`src/rtl/spi_regs_pkg.sv`:
```
// -----------------------------------------------------------------------------
// spi_regs_pkg
// Shared definitions for the SPI register bank: register count, the clear
// command (address/key pair), the FSM state encoding and small decode helpers.
// -----------------------------------------------------------------------------
package spi_regs_pkg;

  localparam int         NUM_REGS   = 8;
  localparam logic [7:0] CLEAR_ADDR = 8'hFF;
  localparam logic [7:0] CLEAR_KEY  = 8'hA5;

  // Frame handling FSM encoding; also exported on the debug state port.
  typedef enum logic [1:0] {
    ST_IDLE   = 2'd0,
    ST_SETTLE = 2'd1,
    ST_COMMIT = 2'd2
  } state_e;

  // Address selects one of the writable registers.
  function automatic logic is_reg_addr(input logic [7:0] addr);
    return addr < 8'(NUM_REGS);
  endfunction

  // Whole word is the clear-all command.
  function automatic logic is_clear_cmd(input logic [15:0] word);
    return (word[15:8] == CLEAR_ADDR) && (word[7:0] == CLEAR_KEY);
  endfunction

endpackage

```
`src/rtl/cdc_sync.sv`:
```
// -----------------------------------------------------------------------------
// cdc_sync
// Multi-flop synchronizer for a single asynchronous level signal.
// Parameters:
//   STAGES    - number of flops in the chain (2 or more)
//   RESET_VAL - value every flop takes while rst_n is low
// Ports:
//   clk   in  destination clock
//   rst_n in  asynchronous active-low reset
//   d     in  asynchronous input level
//   q     out synchronized level (output of the last flop)
// -----------------------------------------------------------------------------
module cdc_sync #(
  parameter int   STAGES    = 2,
  parameter logic RESET_VAL = 1'b1
) (
  input  logic clk,
  input  logic rst_n,
  input  logic d,
  output logic q
);

  logic [STAGES-1:0] sync_q;
  logic [STAGES-1:0] sync_d;

  // Shift toward the MSB; bit 0 is the first (metastable-capturing) flop.
  always_comb begin
    sync_d = {sync_q[STAGES-2:0], d};
  end

  always_ff @(posedge clk or negedge rst_n) begin
    if (!rst_n) begin
      sync_q <= {STAGES{RESET_VAL}};
    end else begin
      sync_q <= sync_d;
    end
  end

  assign q = sync_q[STAGES-1];

endmodule

```
`src/rtl/spi_reg_bank.sv`:
```
// -----------------------------------------------------------------------------
// spi_reg_bank
// Eight 8-bit registers written from SPI words. The rising edge of spi_cs
// (synchronized into clk) marks a frame end; after SETTLE_CYC cycles the word
// on spi_data ([15:8] address, [7:0] data) is latched and committed:
//   address 0..7      -> write register, one-cycle wr_stb with wr_addr
//   0xFF with 0xA5    -> clear all registers, no wr_stb
//   anything else     -> discarded
// One further frame may queue while a frame is in flight; more are dropped.
//
// Optional feature macro: SPI_REG_BANK_ERRCNT_EN adds err_cnt, a saturating
// count of discarded and dropped words, cleared by the clear command.
//
// Parameters:
//   SYNC_STAGES - spi_cs synchronizer depth (>= 2)
//   SETTLE_CYC  - cycles from frame event to data latch (1..15)
// Ports:
//   clk        in  system clock
//   reset_n    in  asynchronous active-low reset
//   spi_cs     in  SPI chip select (asynchronous)
//   spi_data   in  last received SPI word
//   regs       out flattened registers, reg N at [8N+7:8N]
//   wr_stb     out one-cycle pulse per committed register write
//   wr_addr    out written register index, qualified by wr_stb
//   busy       out high while the FSM is not idle
//   err_cnt    out error counter (only with SPI_REG_BANK_ERRCNT_EN)
//   dbg_state  out current FSM state (state_e encoding)
// -----------------------------------------------------------------------------
module spi_reg_bank
  import spi_regs_pkg::*;
#(
  parameter int SYNC_STAGES = 2,
  parameter int SETTLE_CYC  = 2
) (
  input  logic        clk,
  input  logic        reset_n,
  input  logic        spi_cs,
  input  logic [15:0] spi_data,
  output logic [63:0] regs,
  output logic        wr_stb,
  output logic [2:0]  wr_addr,
  output logic        busy,
`ifdef SPI_REG_BANK_ERRCNT_EN
  output logic [7:0]  err_cnt,
`endif
  output logic [1:0]  dbg_state
);

  localparam logic [3:0] SETTLE_LOAD = 4'(SETTLE_CYC);

  // ---------------------------------------------------------------------------
  // Frame event: 0->1 on the synchronized chip select. The previous-value flop
  // resets high like the synchronizer, so a cs held high through reset release
  // never looks like an edge.
  // ---------------------------------------------------------------------------
  logic cs_sync;
  logic cs_prev_q, cs_prev_d;
  logic frame_evt;

  cdc_sync #(
    .STAGES    (SYNC_STAGES),
    .RESET_VAL (1'b1)
  ) u_cs_sync (
    .clk   (clk),
    .rst_n (reset_n),
    .d     (spi_cs),
    .q     (cs_sync)
  );

  assign cs_prev_d = cs_sync;
  assign frame_evt = cs_sync & ~cs_prev_q;

  // ---------------------------------------------------------------------------
  // FSM and datapath state
  // ---------------------------------------------------------------------------
  state_e      state_q, state_d;
  logic [3:0]  cnt_q, cnt_d;
  logic        pend_q, pend_d;
  logic [15:0] word_q, word_d;
  logic [7:0]  regs_q [NUM_REGS];
  logic [7:0]  regs_d [NUM_REGS];

  logic in_commit;
  logic cmd_write;
  logic cmd_clear;

  assign in_commit = (state_q == ST_COMMIT);
  assign cmd_write = in_commit & is_reg_addr(word_q[15:8]);
  assign cmd_clear = in_commit & is_clear_cmd(word_q);

  always_comb begin
    state_d = state_q;
    cnt_d   = cnt_q;
    pend_d  = pend_q;
    word_d  = word_q;
    case (state_q)
      ST_IDLE: begin
        if (frame_evt) begin
          state_d = ST_SETTLE;
          cnt_d   = SETTLE_LOAD;
        end
      end
      ST_SETTLE: begin
        cnt_d = cnt_q - 4'd1;
        // Counter reaching zero on this edge: latch the word now so that the
        // commit cycle lands SETTLE_CYC cycles after the SETTLE entry.
        if (cnt_q == 4'd1) begin
          word_d  = spi_data;
          state_d = ST_COMMIT;
        end
        // A second event while pending is already set leaves it set (dropped).
        if (frame_evt) begin
          pend_d = 1'b1;
        end
      end
      ST_COMMIT: begin
        // An event arriving in the commit cycle itself starts the next frame
        // directly; if a frame was already pending, that event is dropped.
        if (pend_q || frame_evt) begin
          state_d = ST_SETTLE;
          cnt_d   = SETTLE_LOAD;
          pend_d  = 1'b0;
        end else begin
          state_d = ST_IDLE;
        end
      end
      default: begin
        state_d = ST_IDLE;
      end
    endcase
  end

  always_comb begin
    regs_d = regs_q;
    if (cmd_clear) begin
      for (int i = 0; i < NUM_REGS; i++) begin
        regs_d[i] = 8'h00;
      end
    end else if (cmd_write) begin
      regs_d[word_q[10:8]] = word_q[7:0];
    end
  end

  always_ff @(posedge clk or negedge reset_n) begin
    if (!reset_n) begin
      state_q   <= ST_IDLE;
      cnt_q     <= 4'd0;
      pend_q    <= 1'b0;
      word_q    <= 16'h0000;
      cs_prev_q <= 1'b1;
      for (int i = 0; i < NUM_REGS; i++) begin
        regs_q[i] <= 8'h00;
      end
    end else begin
      state_q   <= state_d;
      cnt_q     <= cnt_d;
      pend_q    <= pend_d;
      word_q    <= word_d;
      cs_prev_q <= cs_prev_d;
      for (int i = 0; i < NUM_REGS; i++) begin
        regs_q[i] <= regs_d[i];
      end
    end
  end

  // ---------------------------------------------------------------------------
  // Outputs. wr_addr is only meaningful while wr_stb is high and is held at 0
  // otherwise.
  // ---------------------------------------------------------------------------
  always_comb begin
    regs = 64'h0;
    for (int i = 0; i < NUM_REGS; i++) begin
      regs[8*i +: 8] = regs_q[i];
    end
  end

  assign wr_stb    = cmd_write;
  assign wr_addr   = cmd_write ? word_q[10:8] : 3'd0;
  assign busy      = (state_q != ST_IDLE);
  assign dbg_state = state_q;

`ifdef SPI_REG_BANK_ERRCNT_EN
  // ---------------------------------------------------------------------------
  // Error counter. pend_q is never set in IDLE, so an event with pend_q high
  // is exactly a dropped event. A discard and a drop can coincide in the
  // commit cycle, hence the two-term add before saturation.
  // ---------------------------------------------------------------------------
  logic       cmd_discard;
  logic       drop_evt;
  logic [7:0] err_cnt_q, err_cnt_d;
  logic [8:0] err_sum;

  assign cmd_discard = in_commit & ~cmd_write & ~cmd_clear;
  assign drop_evt    = frame_evt & pend_q;

  always_comb begin
    err_sum = {1'b0, err_cnt_q} + 9'(cmd_discard) + 9'(drop_evt);
    if (cmd_clear) begin
      err_cnt_d = 8'h00;
    end else if (err_sum > 9'd255) begin
      err_cnt_d = 8'hFF;
    end else begin
      err_cnt_d = err_sum[7:0];
    end
  end

  always_ff @(posedge clk or negedge reset_n) begin
    if (!reset_n) begin
      err_cnt_q <= 8'h00;
    end else begin
      err_cnt_q <= err_cnt_d;
    end
  end

  assign err_cnt = err_cnt_q;
`endif

endmodule

```
`config.mk`:
```
export PLATFORM = ihp-sg13g2
export DESIGN_NAME = spi_reg_bank
export DESIGN_NICKNAME = d
export VERILOG_FILES = /design/src/rtl/spi_regs_pkg.sv /design/src/rtl/cdc_sync.sv /design/src/rtl/spi_reg_bank.sv
export SDC_FILE = /design/constraint.sdc
export NUM_CORES = 1
export LEC_CHECK = 0
export ABC_AREA = 1
export BUFFER_PORTS_ARGS = -buffer_cell sg13g2_buf_1
export CAP_MARGIN = 20
export CORE_MARGIN = 24
export CORE_UTILIZATION = 54
export CTS_BUF_LIST = sg13g2_buf_16
export DETAILED_ROUTE_END_ITERATION = 8
export PLACE_DENSITY = 0.81
export REMOVE_ABC_BUFFERS = 1
export SYNTH_ARGS = -nofsm -noshare
export SYNTH_HDL_FRONTEND = slang
export SYNTH_HIERARCHICAL = 1
export SYNTH_SLANG_ARGS = --single-unit
```
`constraint.sdc`:
```
create_clock -name clk -period 1.3 [get_ports clk]
set_clock_uncertainty 0.05 [all_clocks]
set_input_delay 0.13 -clock clk [delete_from_list [all_inputs] [get_ports clk]]
set_output_delay 0.13 -clock clk [all_outputs]
set_load 0.005 [all_outputs]
```
==> results of run 1 <==
logic make-up after synthesis:
family          synth area share
mux                      0.01263
flops                     0.6139
buf+inv                  0.05154
compound gates           0.04927
simple gates              0.2706
xor+xnor                0.002021
cell usage after synthesis:
cell type	number
nand2_1	115
dfrbpq_1	90
nand3_1	64
nor2_1	32
o21ai_1	26
inv_1	23
a21oi_1	13
nand2_2	9
buf_4	6
inv_2	5
mux2_1	5
inv_4	4
nor3_2	4
buf_1	3
nand4_1	3
nor3_1	3
buf_8	2
nor2_2	2
nor2b_1	2
buf_2	1
nand2b_1	1
nor4_1	1
or3_1	1
xnor2_1	1
final cells by class:
type                       count  area share
clock buffer                  17     0.08581
clock inverter                 6    0.003634
inverter                      32     0.02322
multi-input combinational    282      0.2689
sequential                    90      0.4906
timing repair buffer         144      0.1278
per-layer routing:
metal | track usage | up-vias | routed length, um
Metal3 | 0.1205 | 67 | 6594
Metal4 | 0.0008530 | 0 | 359
Metal1 | - | 1741 | -
Metal5 | 0 | - | 0
Metal2 | 0.1992 | 1495 | 8121
flip-flops by register name, indices dropped and copies added, names as in the netlist:
signal,flops
regs,64
word_q,16
cnt_q,4
dbg_state,2
u_cs_sync/sync_q,2
cs_prev_q,1
pend_q,1
path summary, 6_finish.rpt:
check,from,to
setup / recovery,cnt_q[0],word_q[1]
hold / removal,spi_data[1],word_q[1]
setup reg to reg,cnt_q[0],word_q[1]
hold reg to reg,u_cs_sync/sync_q[0],u_cs_sync/sync_q[1]
max in group asynchronous,reset_n,regs[57]
min in group asynchronous,reset_n,regs[12]
timing repair:
action                     in CTS  in global routing
hold buffers                    1                  0
setup buffers                   1                  0
setup endpoints to repair       3                 12
hold endpoints to repair        1                  0
gates resized for setup         1                  8
pin swaps                       1                  1
cloned                          0                  0
power by group through the flow:
stage / registers [mW] / logic, mW / clock network [mW]
6_report: 4.41 / 1.22 / 2.74
5_1_grt: 4.44 / 1.37 / 2.87
4_1_cts: 4.40 / 1.21 / 2.76
3_5_place_dp: 4.43 / 1.19 / 0
3_3_place_gp: 4.41 / 1.14 / 0
2_1_floorplan: 4.49 / 0.618 / 0
metrics by stage:
stage	std cells	hold slack [ns]	worst slack [ns]	power [mW]
floorplan	404	0.1278	-0.4507	5.104
global placement	546	0.1351	0.1233	5.556
detailed placement	546	0.1369	0.07328	5.621
CTS	571	0.03130	0.03311	8.372
global route	571	0.02724	-0.004019	8.672
finish	571	0.04153	0.06388	8.368
tightest hold or removal path: stages:
cell,delay (ns)
buf_1,0.05
nor2_1,0.06
a21oi_1,0.03
==> flow_metrics.py, run 1 <==
metrics = {
    "run_status": {
        "status": "finished with violations",
        "violations": "max-fanout violations",
    },
    "power_and_ir_drop": {
        "irDropWorstVdd_v": 0.01179,
        "p_clk_frac": 0.327,
        "power_density_nw_per_um2": 931.2,
        "p_seq_frac": 0.527,
        "p_int_mw": 6.538,
        "cellLeakagePower_nw": 290.4,
        "combPwrFrac": 0.146,
        "switchingPower_mw": 1.830,
        "switching_share": 0.2187,
    },
    "placement": {
        "numPortBuffers": 89,
        "gp_routability_congestion": 0.5534,
        "detailed_place.area_um2": 8123,
        "hpwl_mm": 11.48,
    },
    "final_layout": {
        "area_delta_synth_final_pct": 25.14,
        "antenna_cells": 0,
        "layout_commonest_cell": "buf_1",
        "multiInputGateArea_um2": 2417,
        "seqCellArea_um2": 4409,
        "final_cell_area_um2": 8987,
        "final_nets": 586,
        "fin_util": 0.7116,
        "drive_above_1_share": 0.1086,
        "n_fill_cell": 570,
        "layout_common_cells": "128 x buf_1, 115 x nand2_1, 90 x dfrbpq_1",
    },
    "routing": {
        "routed_wl_mm": 15.07,
        "drtPass1Iterations": 4,
        "drc_errors": 0,
        "via_per_inst": 5.785,
        "vias": 3303,
        "wl_per_cell_um": 26.40,
        "final_antenna_net_count": 0,
        "drt_iter0_drc": 144,
    },
    "floorplan": {
        "num_io_pins": 90,
        "coreArea_um2": 12630,
        "start_util": 0.5687,
        "num_rows": 29,
        "die_h_um": 163.3,
        "die_x_um": 163.3,
        "tap_cells": 0,
        "die-area_um2": 26670,
    },
    "sta": {
        "max_freq_ghz": 0.8090,
        "fin_crit_ns": 1.236,
        "relSlewSlack": 0.9014,
        "totalNegativeSetupSlack_ns": 0,
        "hold_viol_final": 0,
        "finalMaxSlewViolations": 0,
        "min_period_over_period": 0.9509,
        "finalSetupViolCount": 0,
        "worst_pin_slew_ns": 0.2473,
        "drv_fanout": 1,
    },
    "global_routing": {
        "antenna_found_initial": 0,
        "grt_usage": 0.07800,
        "grt_pass1_vias": 3309,
        "grt_max_degree": 17,
        "grt_pass1_wl_mm": 22.89,
        "overflow": 0,
    },
    "clock_network": {
        "clk_pin_slew_ns": 0.02,
        "cts_tree": "done",
        "cts_made_buffers": 17,
        "cts.sinks": 90,
        "worstSkewPairLatency_ns": 0.22,
        "h-tree-depth": 4,
        "clk_path_buf_depth": 2,
        "root_buffer": "buf_16",
    },
    "logic_synthesis": {
        "ys_types": 24,
        "synth-seq-cells": 90,
        "netlist.top_cell.by_area": "dfrbpq_1",
        "synth.area.top_cells": "dfrbpq_1 61%, nand2_1 12%, nand3_1 8.1%, o21ai_1 3.3%, nor2_1 3.2%",
        "avgSynthCellArea_um2": 17.26,
        "yosysSeqAreaShare": 0.6139,
        "netlist.area_leader.share": 0.6139,
        "syn_area_um2": 7181,
        "yosysWarnings": 4,
        "syn_inst": 416,
    },
    "worst_setup_path": {
        "crit_chain": "inv_1 > nor4_1 > nand2_1 > buf_1 > nor2_1 > a21oi_1",
        "path_depth": 6,
        "cp.required_ns": 1.34,
        "r2r_cells": 6,
        "worst-path-buf-inv": 2,
        "slowest_stage": "nand2_1",
        "path_class": "reg2reg",
        "crit_fanout": 7,
        "arrival_ns": 1.27,
        "slowest_delay_ns": 0.27,
        "start_kind": "flop",
        "crit_family": "simple AND/OR/NAND/NOR gates",
        "rrSetupSlack_ns": 0.06,
        "end_kind": "flop",
    },
    "flow_run": {
        "maxCapViolations": 0,
    },
    "min_path": {
        "hold_path.class": "in2reg",
        "worst_hold_path.num_cells": 3,
    },
}
Note: power is estimated with default switching activity, not from simulation.
==> run 2: changes to the inputs <==
--- a/config.mk
+++ b/config.mk
@@ -5,7 +5,7 @@
 export SDC_FILE = /design/constraint.sdc
 export NUM_CORES = 1
 export LEC_CHECK = 0
-export ABC_AREA = 1
+export ABC_AREA = 0
 export BUFFER_PORTS_ARGS = -buffer_cell sg13g2_buf_1
 export CAP_MARGIN = 20
 export CORE_MARGIN = 24
==> flow_metrics.py, run 2 <==
metrics = {
    "global_routing": {
        "top_usage_layer": "Metal2",
        "overflow": 0,
        "grt_usage": 0.07821,
        "metal2_usage": 0.1989,
        "grt_pass1_wl_mm": 22.68,
        "grt_max_degree": 17,
        "globalRoutemetal4Util": 0,
        "grt_pass1_vias": 3186,
        "use_metal3": 0.1223,
        "antenna_found_initial": 0,
    },
    "floorplan": {
        "num_rows": 29,
        "num_io_pins": 90,
        "die-area_um2": 26740,
        "start_util": 0.5705,
        "tap_cells": 0,
        "coreArea_um2": 12630,
        "die_x_um": 163.5,
        "die_h_um": 163.5,
    },
    "clock_network": {
        "cts.sinks": 90,
        "clk_pin_slew_ns": 0.02,
        "root_buffer": "buf_16",
        "worstSkewPairLatency_ns": 0.21,
        "clk_path_buf_depth": 2,
        "cts_made_buffers": 17,
        "h-tree-depth": 4,
        "cts_tree": "done",
    },
    "routing": {
        "routed_wl_mm": 15.05,
        "drtPass1Iterations": 4,
        "via_per_inst": 5.782,
        "final_antenna_net_count": 0,
        "drc_errors": 0,
        "vias": 3018,
        "wl_per_cell_um": 28.84,
        "drt_iter0_drc": 222,
    },
    "sta": {
        "relSlewSlack": 0.8995,
        "min_period_over_period": 1.007,
        "finalMaxSlewViolations": 0,
        "totalNegativeSetupSlack_ns": -0.02611,
        "drv_fanout": 1,
        "worst_pin_slew_ns": 0.2519,
        "hold_viol_final": 0,
        "fin_crit_ns": 1.309,
        "rsz0062_at_grt": "true",
        "finalSetupViolCount": 7,
        "setup_ws_ns": -0.009293,
        "whs_ns": 0.05824,
        "max_freq_ghz": 0.7638,
    },
    "placement": {
        "gp_routability_congestion": 0.5522,
        "numPortBuffers": 89,
        "hpwl_mm": 11.48,
    },
    "logic_synthesis": {
        "ys_types": 31,
        "avgSynthCellArea_um2": 20.41,
        "synth_ff_type": "dfrbpq_1",
        "synth.most_common_cell": "dfrbpq_1",
        "syn_inst": 353,
        "yosysSeqAreaShare": 0.6119,
        "synth_common_cells": "90 x dfrbpq_1, 58 x nand2_1, 39 x o21ai_1",
        "netlist.top_cell.by_area": "dfrbpq_1",
        "synth.area.top_cells": "dfrbpq_1 61%, mux2_1 8.8%, nand2_1 5.8%, o21ai_1 4.9%, and2_1 3.8%",
        "syn_area_um2": 7205,
        "yosysWarnings": 4,
        "synth-seq-cells": 90,
        "netlist.area_leader.share": 0.6119,
    },
    "power_and_ir_drop": {
        "cellLeakagePower_nw": 292.7,
        "power_density_nw_per_um2": 917.8,
        "irDropWorstVdd_v": 0.009738,
        "total_power_mw": 8.374,
    },
    "run_status": {
        "status": "finished with violations",
        "violations": "max-fanout violations, negative setup slack",
    },
    "worst_setup_path": {
        "crit_fanout": 8,
        "cp.required_ns": 1.34,
        "start_kind": "flop",
        "slowest_delay_ns": 0.18,
        "path_class": "reg2reg",
        "crit_chain": "or3_1 > or4_1 > buf_4 > inv_8 > nand2_2 > buf_1 > nor2_2 > buf_8 > mux2_1",
        "end_kind": "flop",
        "slowest_stage": "or4_1",
        "arrival_ns": 1.35,
    },
    "min_path": {
        "hold_path.class": "in2reg",
    },
    "final_layout": {
        "fin_util": 0.7226,
        "antenna_cells": 0,
        "largest_register_ffs": 64,
        "area_delta_synth_final_pct": 26.64,
        "layout_commonest_cell": "buf_1",
        "layout_common_cells": "141 x buf_1, 89 x dfrbpq_1, 58 x nand2_1",
        "drive_above_1_share": 0.1341,
        "final_nets": 537,
    },
    "flow_run": {
        "maxCapViolations": 0,
    },
}
[run 2: cell count changes after synthesis, sizes merged, moves of 6 or more]
cell / previous run / this run
nor2: 34 / 8
o21ai: 26 / 39
mux2: 5 / 44
nand2: 124 / 59
buf: 12 / 26
a21oi: 13 / 1
and2: 0 / 30
inv: 32 / 18
nand2b: 1 / 7
nand3: 64 / 11
[run 2: worst paths after layout]
| path | from | to | slack, ns | depth (start not counted) |
|---|---|---|---|---|
| worst max-delay path | word_q[12] | regs[52] | -0.009 | 9 |
| worst min-delay path | spi_data[8] | word_q[8] | 0.06 | 2 |
| worst max register to register | word_q[12] | regs[52] | -0.009 | 9 |
| worst min register to register | u_cs_sync/sync_q[0] | u_cs_sync/sync_q[1] | 0.15 | 0 |
| max in group asynchronous | reset_n | regs[25] | 0.47 | 4 |
| min in group asynchronous | reset_n | word_q[11] | 0.21 | 1 |
[run 2: layout make-up]
class	instances	area [um^2]
Clock buffer	17	771.1
Clock inverter	6	32.66
Fill cell	538	3504
Inverter	18	114.3
Multi-Input combinational cell	219	2391
Sequential cell	90	4411
Timing Repair Buffer	172	1404
[run 2: report_power, final]
group / switching, mW / internal, mW / total (mW)
clock network: 0.837 / 1.90 / 2.73
logic: 0.670 / 0.483 / 1.15
registers: 0.187 / 4.30 / 4.49
total: 1.69 / 6.68 / 8.37
[run 2: worst max-delay path: cells and delay by family, from the launching register on]
family        cells  cell delay (ns)
simple gates      4             0.46
mux               1             0.16
buf+inv           4             0.33
flops             1             0.17
[run 2: what timing repair did]
item	4_1_cts	5_1_grt
hold endpoints to repair	1	0
pin swaps	2	6
endpoints found under the setup margin	38	60
hold buffers	1	0
setup buffers	2	6
gates resized for setup	2	10
[run 2: routing by layer]
layer   vias to the layer above  wire, um  part of all wire
Metal4                        0       360             0.024
Metal3                       56      6750              0.45
Metal5                        -         0                 0
Metal1                     1574         -                 -
Metal2                     1388      7942              0.53
[run 2: per-stage QoR]
step	setup slack [ns]	instances	cell area, um^2
after floorplan	-0.9020	327	6893
after global placement	-0.005162	489	8181
after detailed placement	-0.03602	490	8188
after CTS	-0.02585	516	9043
after global routing	-0.05645	522	9125
final	-0.009293	522	9125
[run 2: logic make-up (layout without fill, tap and decap cells)]
logic type                count (synthesis)  after routing  share of synthesized area
xor gates and xnor gates                  2              2                   0.004029
and+or+nand+nor                         132            132                     0.1599
DFF                                      90             90                     0.6119
AOI/OAI and AO/OA                        41             41                    0.05187
buffers and inverters                    44            213                    0.05918
muxes                                    44             44                     0.1131
==> run 3: changes to the inputs <==
--- a/config.mk
+++ b/config.mk
@@ -13,6 +13,7 @@
 export CTS_BUF_LIST = sg13g2_buf_16
 export DETAILED_ROUTE_END_ITERATION = 8
 export PLACE_DENSITY = 0.81
+export RECOVER_POWER = 50
 export REMOVE_ABC_BUFFERS = 1
 export SYNTH_ARGS = -nofsm -noshare
 export SYNTH_HDL_FRONTEND = slang
==> flow_metrics.py, run 3 (synthesis results as in run 2) <==
metrics = {
    "power_and_ir_drop": {
        "irDropWorstVdd_v": 0.009737,
        "cellLeakagePower_nw": 292.5,
        "power_density_nw_per_um2": 918.5,
        "total_power_mw": 8.376,
    },
    "sta": {
        "finalSetupViolCount": 11,
        "rsz0062_at_grt": "true",
        "finalMaxSlewViolations": 0,
        "drv_fanout": 1,
        "max_freq_ghz": 0.7619,
        "worst_pin_slew_ns": 0.2536,
        "hold_viol_final": 0,
        "totalNegativeSetupSlack_ns": -0.05206,
        "whs_ns": 0.05417,
        "setup_ws_ns": -0.01246,
        "fin_crit_ns": 1.312,
        "min_period_over_period": 1.010,
        "relSlewSlack": 0.8989,
    },
    "routing": {
        "wl_per_cell_um": 28.85,
        "drt_iter0_drc": 237,
        "vias": 3015,
        "routed_wl_mm": 15.06,
        "metal4_length_um": 211,
        "wl_metal3_mm": 6.747,
        "wl_metal2_mm": 8.102,
        "drc_errors": 0,
        "final_antenna_net_count": 0,
        "drtPass1Iterations": 4,
        "via_per_inst": 5.776,
    },
    "final_layout": {
        "area_delta_synth_final_pct": 26.57,
        "layout_commonest_cell": "buf_1",
        "antenna_cells": 0,
        "largest_register_ffs": 64,
        "final_nets": 537,
        "drive_above_1_share": 0.1284,
        "layout_common_cells": "143 x buf_1, 89 x dfrbpq_1, 58 x nand2_1",
        "final_cell_area_um2": 9119,
    },
    "clock_network": {
        "clk_pin_slew_ns": 0.02,
        "clk_path_buf_depth": 2,
        "worstSkewPairLatency_ns": 0.22,
        "root_buffer": "buf_16",
        "cts_tree": "done",
        "h-tree-depth": 4,
        "cts.sinks": 90,
        "cts_made_buffers": 17,
    },
    "floorplan": {
        "coreArea_um2": 12630,
        "tap_cells": 0,
        "start_util": 0.5705,
        "num_rows": 29,
        "num_io_pins": 90,
        "die_x_um": 163.5,
        "die_h_um": 163.5,
        "die-area_um2": 26740,
    },
    "run_status": {
        "status": "finished with violations",
        "violations": "max-fanout violations, negative setup slack",
    },
    "global_routing": {
        "grt_pass1_vias": 3186,
        "overflow": 0,
        "grt_usage": 0.07821,
        "grt_max_degree": 17,
        "antenna_found_initial": 0,
        "grt_pass1_wl_mm": 22.68,
    },
    "worst_setup_path": {
        "cp.required_ns": 1.34,
        "end_kind": "flop",
        "start_kind": "flop",
        "arrival_ns": 1.35,
        "crit_fanout": 8,
        "path_class": "reg2reg",
    },
    "placement": {
        "numPortBuffers": 89,
        "gp_routability_congestion": 0.5522,
        "hpwl_mm": 11.48,
        "detailed_place.area_um2": 8188,
    },
    "flow_run": {
        "maxCapViolations": 0,
    },
    "min_path": {
        "hold_path.class": "in2reg",
    },
}
run 3: cell types whose count changed in the layout (fill, tap and decap cells not counted):
| cell | previous run | this run |
|---|---|---|
| buf_1 | 141 | 143 |
| buf_2 | 18 | 16 |
| inv_1 | 21 | 22 |
| inv_2 | 2 | 1 |
run 3: final cells by class:
type,instances,area (um^2)
Timing Repair Buffer,172,1401
Clock inverter,6,32.66
Sequential cell,90,4411
Fill cell,540,3509
Clock buffer,17,771.1
Inverter,18,112.5
Multi-Input combinational cell,219,2391
run 3: path summary, 6_finish.rpt:
| kind | cells past startpoint | endpoint | from | slack [ns] |
|---|---|---|---|---|
| min | 2 | word_q[0] | spi_data[0] | 0.05 |
| min reg2reg | 0 | u_cs_sync/sync_q[1] | u_cs_sync/sync_q[0] | 0.15 |
| max | 9 | regs[29] | word_q[12] | -0.01 |
| max in group asynchronous | 4 | regs[25] | reset_n | 0.47 |
| min in group asynchronous | 1 | word_q[11] | reset_n | 0.20 |
| max reg2reg | 9 | regs[29] | word_q[12] | -0.01 |
run 3: what timing repair did:
action,in CTS,in global routing
endpoints found under the hold margin,1,0
pin swaps,2,6
endpoints found under the setup margin,38,60
resized for setup,2,10
hold buffers,1,0
setup buffers,2,6
run 3: layer usage:
metal,part of all wire,GRT usage,up-vias
Metal1,-,-,1574
Metal2,0.54,0.1989,1393
Metal3,0.45,0.1223,48
Metal4,0.014,0,0
Metal5,0,0,-
run 3: per-stage QoR:
stage	utilization	worst slack [ns]	std cells
2_1_floorplan	-	-0.9020	327
3_3_place_gp	0.6478	-0.005162	489
6_report	0.7221	-0.01246	522
5_1_grt	0.7221	-0.05645	522
4_1_cts	0.7161	-0.02585	516
3_5_place_dp	0.6484	-0.03602	490
run 3: worst max-delay path, stage by stage (launching register included):
cell	delay, ns
dfrbpq_1	0.17
or3_1	0.14
or4_1	0.18
buf_4	0.10
inv_8	0.03
nand2_2	0.06
buf_2	0.10
nor2_2	0.08
buf_8	0.11
mux2_1	0.16
run 3: where the power goes:
part	internal, mW	switching, mW	total, mW
logic	0.482	0.672	1.15
registers	4.30	0.188	4.49
clock network	1.90	0.838	2.74
total	6.68	1.70	8.38
